## config.mk

```make
export PLATFORM = ihp-sg13g2
export DESIGN_NAME = alu_issue_stage
export DESIGN_NICKNAME = d
export VERILOG_FILES = /design/src/rtl/alu_issue_stage.sv
export SDC_FILE = /design/constraint.sdc
export NUM_CORES = 1
export LEC_CHECK = 0
export BUFFER_PORTS_ARGS = -buffer_cell sg13g2_buf_2
export CORE_MARGIN = 22
export CORE_UTILIZATION = 55
export CTS_CLUSTER_DIAMETER = 40
export DETAILED_ROUTE_END_ITERATION = 12
export GPL_TIMING_DRIVEN = 0
export PLACE_DENSITY = 0.94
export REMOVE_ABC_BUFFERS = 1
export SLEW_MARGIN = 30
export SYNTH_ARGS = -nofsm -noshare
export SYNTH_HDL_FRONTEND = slang
export SYNTH_SLANG_ARGS = --single-unit
```

## constraint.sdc

```tcl
create_clock -name clk -period 2.8 [get_ports clk]
set_input_delay 0.28 -clock clk [delete_from_list [all_inputs] [get_ports clk]]
set_output_delay 0.28 -clock clk [all_outputs]
set_load 0.05 [all_outputs]
```

## src/rtl/alu_issue_stage.sv

```systemverilog
// ALU issue stage: decodes RV32I fields into an ALU op, selects operands and buffers them into EX
// through a two-entry skid buffer. Define ALU_ISSUE_STRICT_DECODE_EN to reject non-canonical funct7.
module alu_issue_stage #(
  parameter int unsigned XLEN = 32
) (
  input  logic            clk,
  input  logic            rst,
  input  logic            flush,
  input  logic            in_valid,
  output logic            in_ready,
  input  logic [31:0]     instr,
  input  logic [XLEN-1:0] pc,
  input  logic [XLEN-1:0] rs1_data,
  input  logic [XLEN-1:0] rs2_data,
  input  logic [XLEN-1:0] imm,
  output logic            out_valid,
  input  logic            out_ready,
  output logic [3:0]      alu_op,
  output logic [XLEN-1:0] alu_in1,
  output logic [XLEN-1:0] alu_in2,
  output logic            is_branch,
  output logic            br_on_zero,
  output logic            illegal
);

  localparam logic [3:0] OpAdd     = 4'b0000;
  localparam logic [3:0] OpSub     = 4'b0001;
  localparam logic [3:0] OpAnd     = 4'b0010;
  localparam logic [3:0] OpOr      = 4'b0011;
  localparam logic [3:0] OpXor     = 4'b0100;
  localparam logic [3:0] OpUHighEq = 4'b0111;
  localparam logic [3:0] OpSHighEq = 4'b1000;
  localparam logic [3:0] OpULower  = 4'b1001;
  localparam logic [3:0] OpSLower  = 4'b1010;
  localparam logic [3:0] OpSll     = 4'b1101;
  localparam logic [3:0] OpSrl     = 4'b1110;
  localparam logic [3:0] OpSra     = 4'b1111;

  localparam logic [6:0] OpcOp     = 7'b0110011;
  localparam logic [6:0] OpcOpImm  = 7'b0010011;
  localparam logic [6:0] OpcLoad   = 7'b0000011;
  localparam logic [6:0] OpcStore  = 7'b0100011;
  localparam logic [6:0] OpcLui    = 7'b0110111;
  localparam logic [6:0] OpcAuipc  = 7'b0010111;
  localparam logic [6:0] OpcJal    = 7'b1101111;
  localparam logic [6:0] OpcJalr   = 7'b1100111;
  localparam logic [6:0] OpcBranch = 7'b1100011;

  localparam logic [1:0] StEmpty = 2'd0;
  localparam logic [1:0] StOne   = 2'd1;
  localparam logic [1:0] StFull  = 2'd2;

  typedef struct packed {
    logic [3:0]      op;
    logic [XLEN-1:0] in1;
    logic [XLEN-1:0] in2;
    logic            br;
    logic            boz;
    logic            ill;
  } entry_t;

  logic [6:0]      opcode;
  logic [2:0]      funct3;
  logic            alt;
  logic [XLEN-1:0] rs2_shamt;
  logic [XLEN-1:0] imm_shamt;
  logic            unused_instr;
  entry_t          dec;

  assign opcode    = instr[6:0];
  assign funct3    = instr[14:12];
  assign alt       = instr[30];
  assign rs2_shamt = {{(XLEN-5){1'b0}}, rs2_data[4:0]};
  assign imm_shamt = {{(XLEN-5){1'b0}}, imm[4:0]};
  assign unused_instr = ^instr[31:7];

  always_comb begin
    dec = '0;
    case (opcode)
      OpcOp, OpcOpImm: begin
        dec.in1 = rs1_data;
        dec.in2 = (opcode == OpcOp) ? rs2_data : imm;
        case (funct3)
          3'b000: dec.op = (alt && opcode == OpcOp) ? OpSub : OpAdd;
          3'b001: begin
            dec.op  = OpSll;
            dec.in2 = (opcode == OpcOp) ? rs2_shamt : imm_shamt;
          end
          3'b010: dec.op = OpSLower;
          3'b011: dec.op = OpULower;
          3'b100: dec.op = OpXor;
          3'b101: begin
            dec.op  = alt ? OpSra : OpSrl;
            dec.in2 = (opcode == OpcOp) ? rs2_shamt : imm_shamt;
          end
          3'b110: dec.op = OpOr;
          default: dec.op = OpAnd;
        endcase
`ifdef ALU_ISSUE_STRICT_DECODE_EN
        if (opcode == OpcOp) begin
          if (!(instr[31:25] == 7'b0000000 ||
                (instr[31:25] == 7'b0100000 && (funct3 == 3'b000 || funct3 == 3'b101)))) begin
            dec.ill = 1'b1;
          end
        end else if (funct3 == 3'b001) begin
          if (instr[31:25] != 7'b0000000) dec.ill = 1'b1;
        end else if (funct3 == 3'b101) begin
          if (instr[31:25] != 7'b0000000 && instr[31:25] != 7'b0100000) dec.ill = 1'b1;
        end
`endif
      end
      OpcLoad, OpcStore: begin
        dec.in1 = rs1_data;
        dec.in2 = imm;
      end
      OpcLui: dec.in2 = imm;
      OpcAuipc: begin
        dec.in1 = pc;
        dec.in2 = imm;
      end
      OpcJal, OpcJalr: begin
        dec.in1 = pc;
        dec.in2 = XLEN'(4);
      end
      OpcBranch: begin
        dec.in1 = rs1_data;
        dec.in2 = rs2_data;
        dec.br  = 1'b1;
        case (funct3)
          3'b000: begin
            dec.op  = OpSub;
            dec.boz = 1'b1;
          end
          3'b001: dec.op = OpSub;
          3'b100: dec.op = OpSLower;
          3'b101: dec.op = OpSHighEq;
          3'b110: dec.op = OpULower;
          3'b111: dec.op = OpUHighEq;
          default: dec.ill = 1'b1;
        endcase
      end
      default: dec.ill = 1'b1;
    endcase
    // Illegal encodings always issue as a harmless ADD of zeros.
    if (dec.ill) begin
      dec     = '0;
      dec.ill = 1'b1;
    end
  end

  logic [1:0] state_q, state_d;
  entry_t     main_q, main_d, skid_q;
  logic       main_we, skid_we;
  logic       accept, drain;

  assign in_ready  = (state_q != StFull);
  assign out_valid = (state_q != StEmpty);
  assign accept    = in_valid && in_ready;
  assign drain     = out_valid && out_ready;

  always_comb begin
    state_d = state_q;
    main_d  = dec;
    main_we = 1'b0;
    skid_we = 1'b0;
    case (state_q)
      StEmpty: begin
        if (accept) begin
          state_d = StOne;
          main_we = 1'b1;
        end
      end
      StOne: begin
        if (accept && drain) begin
          main_we = 1'b1;
        end else if (accept) begin
          state_d = StFull;
          skid_we = 1'b1;
        end else if (drain) begin
          state_d = StEmpty;
        end
      end
      StFull: begin
        if (drain) begin
          state_d = StOne;
          main_d  = skid_q;
          main_we = 1'b1;
        end
      end
      default: state_d = StEmpty;
    endcase
  end

  always_ff @(posedge clk) begin
    if (rst) begin
      state_q <= StEmpty;
      main_q  <= '0;
      skid_q  <= '0;
    end else if (flush) begin
      state_q <= StEmpty;
    end else begin
      state_q <= state_d;
      if (main_we) main_q <= main_d;
      if (skid_we) skid_q <= dec;
    end
  end

  assign alu_op     = main_q.op;
  assign alu_in1    = main_q.in1;
  assign alu_in2    = main_q.in2;
  assign is_branch  = main_q.br;
  assign br_on_zero = main_q.boz;
  assign illegal    = main_q.ill;

endmodule

```

======== After elaboration in Yosys (flattened, before gate mapping) ========
Index checks and enable logic that the tools add are counted.
operators by class
  eq/ne operators ......................... 23
  multiplexer cells ....................... 29
  bitwise operators ....................... 1
  reductions and logical operators ........ 20
operators with widths
  kind                                                             number
  71-bit two-way mux                                               3
  32-bit case mux with 4 select lines                              1
  32-bit two-way mux                                               2
  32-bit case mux with 2 select lines                              1
  4-bit case mux with 7 select lines                               1
  7-bit by 6-bit == test with 1-bit output, second input constant  3
  7-bit == test, second input constant                             3
  4-bit case mux with 5 select lines                               1
  7-bit by 5-bit == test with 1-bit output, second input constant  2
  3-bit == test, second input constant                             4
  2-bit two-way mux                                                6
  2-bit OR reduction                                               5
  1-bit two-way mux                                                9
  2-bit inequality test, second input constant                     4
  4-bit case mux with 2 select lines                               1
  8-bit OR reduction                                               1
  7-bit by 2-bit == test with 1-bit output, second input constant  1
  3-bit by 2-bit == test with 1-bit output, second input constant  2
  2-bit case mux with 3 select lines                               1
  6-bit OR reduction                                               1
  5-bit two-way mux                                                1
  5-bit OR reduction                                               1
  1-bit logical AND                                                4
  2-bit AND reduction                                              2
  13 further kinds                                                 13
storage, ports and cells
  flip-flop bits (word level) ............. 144
  input bits .............................. 165
  logic and storage cells ................. 86

======== Logic depth before layout (Yosys ltp) ========
  depth in word-level cells ............... 8
  depth in mapped cells ................... 10
  depth with buffers taken out ............ 5

======== Worst setup path after synthesis ========
Ideal clock, no wire load.
  kind .................................... input to register
  start ................................... input port instr[3]
  end ..................................... register main_q (netlist bit alu_in2[12])
  arrival ................................. 1.181 ns
  slack ................................... 1.481 ns
  stages .................................. 8
  buffers on the path ..................... 3
  path through ............................ nand3b_1 buf_4 nor4_2 a21o_2 buf_16 buf_16 a22oi_1 a221oi_1
on the way
  word-level cells in the longest chain between the ends .. 7
ends and longest elaborated chain
  element                                   RTL line  RTL
  start, declared                           11        input logic [31:0] instr,
  7-bit by 6-bit == test with 1-bit output  79, 82
  32-bit two-way mux                        82        dec.in2 = (opcode == OpcOp) ? rs2_data : imm;
  32-bit two-way mux                        --
  32-bit case mux with 4 select lines       79        case (opcode)
  71-bit two-way mux *                      145       if (dec.ill) begin
  71-bit two-way mux                        184       if (drain) begin
  71-bit two-way mux *                      166       case (state_q)
  end signal, assigned                      203       if (main_we) main_q <= main_d;
  end, declared                             152       entry_t main_q, main_d, skid_q;
Every way passes the cells marked *; elsewhere a longest branch is shown, timed or not.
A chain may end at the register's enable or synchronous reset.

======== Worst setup path in the final report ========
  start ................................... register state_q[1]
  end ..................................... register main_q (netlist bit alu_in2[29])
on the way
  word-level cells in the longest chain between the ends .. 6
ends and longest elaborated chain
  element                                                      RTL line  RTL
  start, declared                                              151       logic [1:0] state_q, state_d;
  start signal, assigned                                       196       state_q <= StEmpty;
  start signal, assigned                                       200       state_q <= StEmpty;
  start signal, assigned                                       202       state_q <= state_d;
  2-bit inequality test or 2-bit nonzero test (tied branches)  156, 157
  1-bit logical AND (on tied branches)                         158, 159
  1-bit logical AND                                            174       if (accept && drain) begin
  1-bit two-way mux                                            174
  1-bit case mux with 3 select lines                           166
  2-bit AND reduction (no line)                                --
Several ways; a longest one is shown, not always the timed one.

==> results by group <==
Pwr
  • Clock power frac: 42.9%
  • Leakage: 641 nW
  • Maximum vdd drop: 4990 uV
  • Switching pwr: 0.00111 W
  • Combinational Power Share: 8.0%
  • Sequential power share: 49.1%
  • Int Pwr: roughly 0.0047 W
  • Power Density: about 300 mW/mm^2
  • Switching Share: 19.1%

Critical path
  • CP dominant cell by count: buf_1
  • Reg2Reg Depth: 10
  • Crit path largest cell delay: 0.23 ns
  • CP required: 3.01 ns
  • Setup slack, reg-to-reg: approximately 0.61 ns
  • Setup crit start kind: flop
  • CP Capture Type: flop
  • Worst Path Class, Setup: flop to flop
  • Worst r2r dst: alu_in2[29]
  • Critical R2R Launch: state_q[1]
  • Critical path's slowest cell: dfrbpq_1
  • Crit Path Max Fanout: 8
  • Worst Path Arrival: 2.39 ns
  • Critical Path, Cell by Cell: mux2_1, a22oi_1, buf_1, buf_1, nor2_1, buf_1, a21o_1, buf_1, buf_1, a221oi_1

Placed design
  • Post-DP HPWL: 33.8 mm
  • Port Buffers: 216
  • Routability cong.: 0.608
  • Placed Area: 0.0179 mm^2
  • Pre-CTS setup slack: 0.350 ns

Timing
  • Final Skew: 0.00491 ns
  • Slew @ Worst Pin: 0.299 ns
  • Fin crit share: 78.2%
  • Setup TNS: 0 ns
  • Fin crit period: 2.19 ns
  • Final worst setup slack: 0.610 ns
  • Pins over their slew limit: 0
  • Final Setup Violations: 0
  • Hold Fails Final Rpt: 0
  • RSZ-0062 raised after global routing: false
  • Normalized max-slew margin: 88.1%
  • Max Fclk: 0.457 GHz
  • Max-fanout violation count: 1

Logic synthesis
  • Syn Std Cell Area: 0.0154 mm^2
  • Sequential area share after synthesis: 45.8%
  • Number of synthesized register bits: around 140
  • Synth warn: 1
  • Cells after synthesis: between 900 and 1000
  • Yosys cell types: 37
  • Mean cell area of the mapped netlist: 15.7 um^2

Routing
  • Residual DRC: 0
  • 1st-iter DRT viols: 596
  • Remaining antenna violation count: 0
  • Vias: 8967
  • WL per Instance: 29.9 um
  • Pre-antenna DRT Iters: 5
  • Vias/cell: 6.21
  • Final WL: 43.2 mm

Cells and area
  • N_diodes: 0
  • Share of cells above drive strength 1: 20.6%
  • Final instance area: 0.0195 mm^2
  • Nets@finish: approximately 1600
  • Layout area overhead: 26.6%

Die
  • Die X: 211 um
  • Die ar.: 0.0447 mm^2
  • TAP cells: 0
  • I/O pins: 238
  • Die height: around 210 um
  • Starting Density: 55.5%
  • Floorplan core area: 0.0278 mm^2
  • Core Rows: 44

Global routing
  • GRT overflow: 0
  • First-pass GRT wire length: 64.6 mm
  • Vias in the first global route: around 8700
  • Initial antenna violation count: 0
  • GRT Total Usage: 12.7%
  • Pin count of the biggest net entering global routing: 17

Run status
  • Failing checks: fanout limit
  • Status: finished, violations left

Hold path
  • Min-Delay Path Class: input port to flop
  • Hold Path Cell Cnt: 2
  • Min-delay src: flush
  • Hold EP: state_q[1]

Clock network
  • CTS tree: done
  • Post-CTS Hold Fix Bufs: 0
  • Post-CTS Setup Inserts: 0
  • Max clock buf depth: 3
  • Clock transition at the registers of the reported paths: 0.03 ns
  • CTS H-tree depth: 5
  • Clock sink count: 144
  • CTS root buf: buf_8
  • Clk Latency, worst-skew pair: about 0.37 ns
  • Post-CTS sizing: 0
  • Clock buffer count from CTS: 49

Flow run
  • Max cap viols: 0
## power groups by stage
stage	Clock, W	Combinational, W	Sequential (W)
2_1_floorplan	0	0.000175	0.00293
3_3_place_gp	0	0.000425	0.00287
3_5_place_dp	0	0.000450	0.00287
4_1_cts	0.00249	0.000452	0.00285
5_1_grt	0.00258	0.000499	0.00285
6_report	0.00249	0.000462	0.00285
## through the flow
| step | power, W | util, % | hold WS (ns) | instances |
|---|---|---|---|---|
| after floorplan | 0.00311 | - | 0.262 | 1024 |
| after global placement | 0.00330 | 60.9 | 0.273 | 1240 |
| after detailed placement | 0.00332 | 64.5 | 0.277 | 1380 |
| after CTS | 0.00579 | 70.2 | 0.0733 | 1445 |
| after global routing | 0.00594 | 70.2 | 0.0791 | 1445 |
| final | 0.00580 | 70.2 | 0.102 | 1445 |
## worst max-delay path by stage
stage | start | to
after floorplan | in_valid | alu_in2[31]
after global placement | out_ready | alu_in2[29]
after detailed placement | out_ready | alu_in2[29]
after CTS | state_q[1] | alu_in2[29]
after global routing | state_q[1] | alu_in2[29]
final | state_q[1] | alu_in2[29]
## area by class of cell
class	instances	area, um^2
Clock buffer	49	1500
Clock inverter	16	87.1
Fill cell	1285	8270
Inverter	42	229
Multi-Input combinational cell	694	6620
Sequential cell	144	7050
Tie cell	144	1050
Timing Repair Buffer	356	2980
## worst max-delay path: cells and delay by family, from the launching register on
kind / cells / cell delay, ns
DFF: 1 / 0.23
and+or+nand+nor: 1 / 0.10
AOI/OAI and AO/OA: 3 / 0.52
muxes: 1 / 0.21
buffers and inverters: 5 / 0.96
## cells in the mapped netlist, drive strengths merged
library cell  number  area (um^2)
and2               7         63.5
nor2              82          595
or2                4         38.1
and4               3         43.5
nand2            171         1240
nor3              41          539
tiehi              1         7.26
nor2b             14          138
xnor2              1         14.5
a22oi             37          401
a21oi             47          426
o21ai            174         1580
mux2               1         18.1
a21o              12          154
and3               3         38.1
nand2b             7         68.9
nand3b             4         50.8
dfrbpq           144         7050
inv               42          229
or4                1         14.5
nand3              7         63.5
buf              101         1510
nor4               6         87.1
or3                3         39.9
a221oi            69         1000
## cell usage in the layout, fill, tap and decap left out, drive strengths merged, types with 41 or more instances in the layout
cell / count
nand2: 171
a21oi: 47
inv: 58
nor3: 41
nor2: 82
dfrbpq: 144
buf: 405
tiehi: 144
a221oi: 69
o21ai: 174
## kinds of logic (layout without fill, tap and decap cells)
group | after synthesis | in the layout | synth area share [%]
other cells | 1 | 144 | 0.0471
buf+inv | 143 | 463 | 11.3
xor+xnor | 1 | 1 | 0.0942
mux | 1 | 1 | 0.118
flops | 144 | 144 | 45.8
compound gates | 339 | 339 | 23.1
simple gates | 353 | 353 | 19.6
## registers in the layout (all words and copies together), names as in the netlist
| name | cells |
|---|---|
| skid_q | 71 |
| alu_in1 | 32 |
| alu_in2 | 32 |
| alu_op | 4 |
| state_q | 2 |
| br_on_zero | 1 |
| illegal | 1 |
| is_branch | 1 |
## metal layers
| metal | GRT usage [%] | vias to the layer above | wire length, um |
|---|---|---|---|
| Metal1 | - | 4338 | - |
| Metal2 | 32.0 | 4172 | 21300 |
| Metal3 | 19.7 | 450 | 19300 |
| Metal4 | 0.498 | 7 | 2580 |
| Metal5 | 0 | - | 13 |
(Power assumes the default switching activity.)
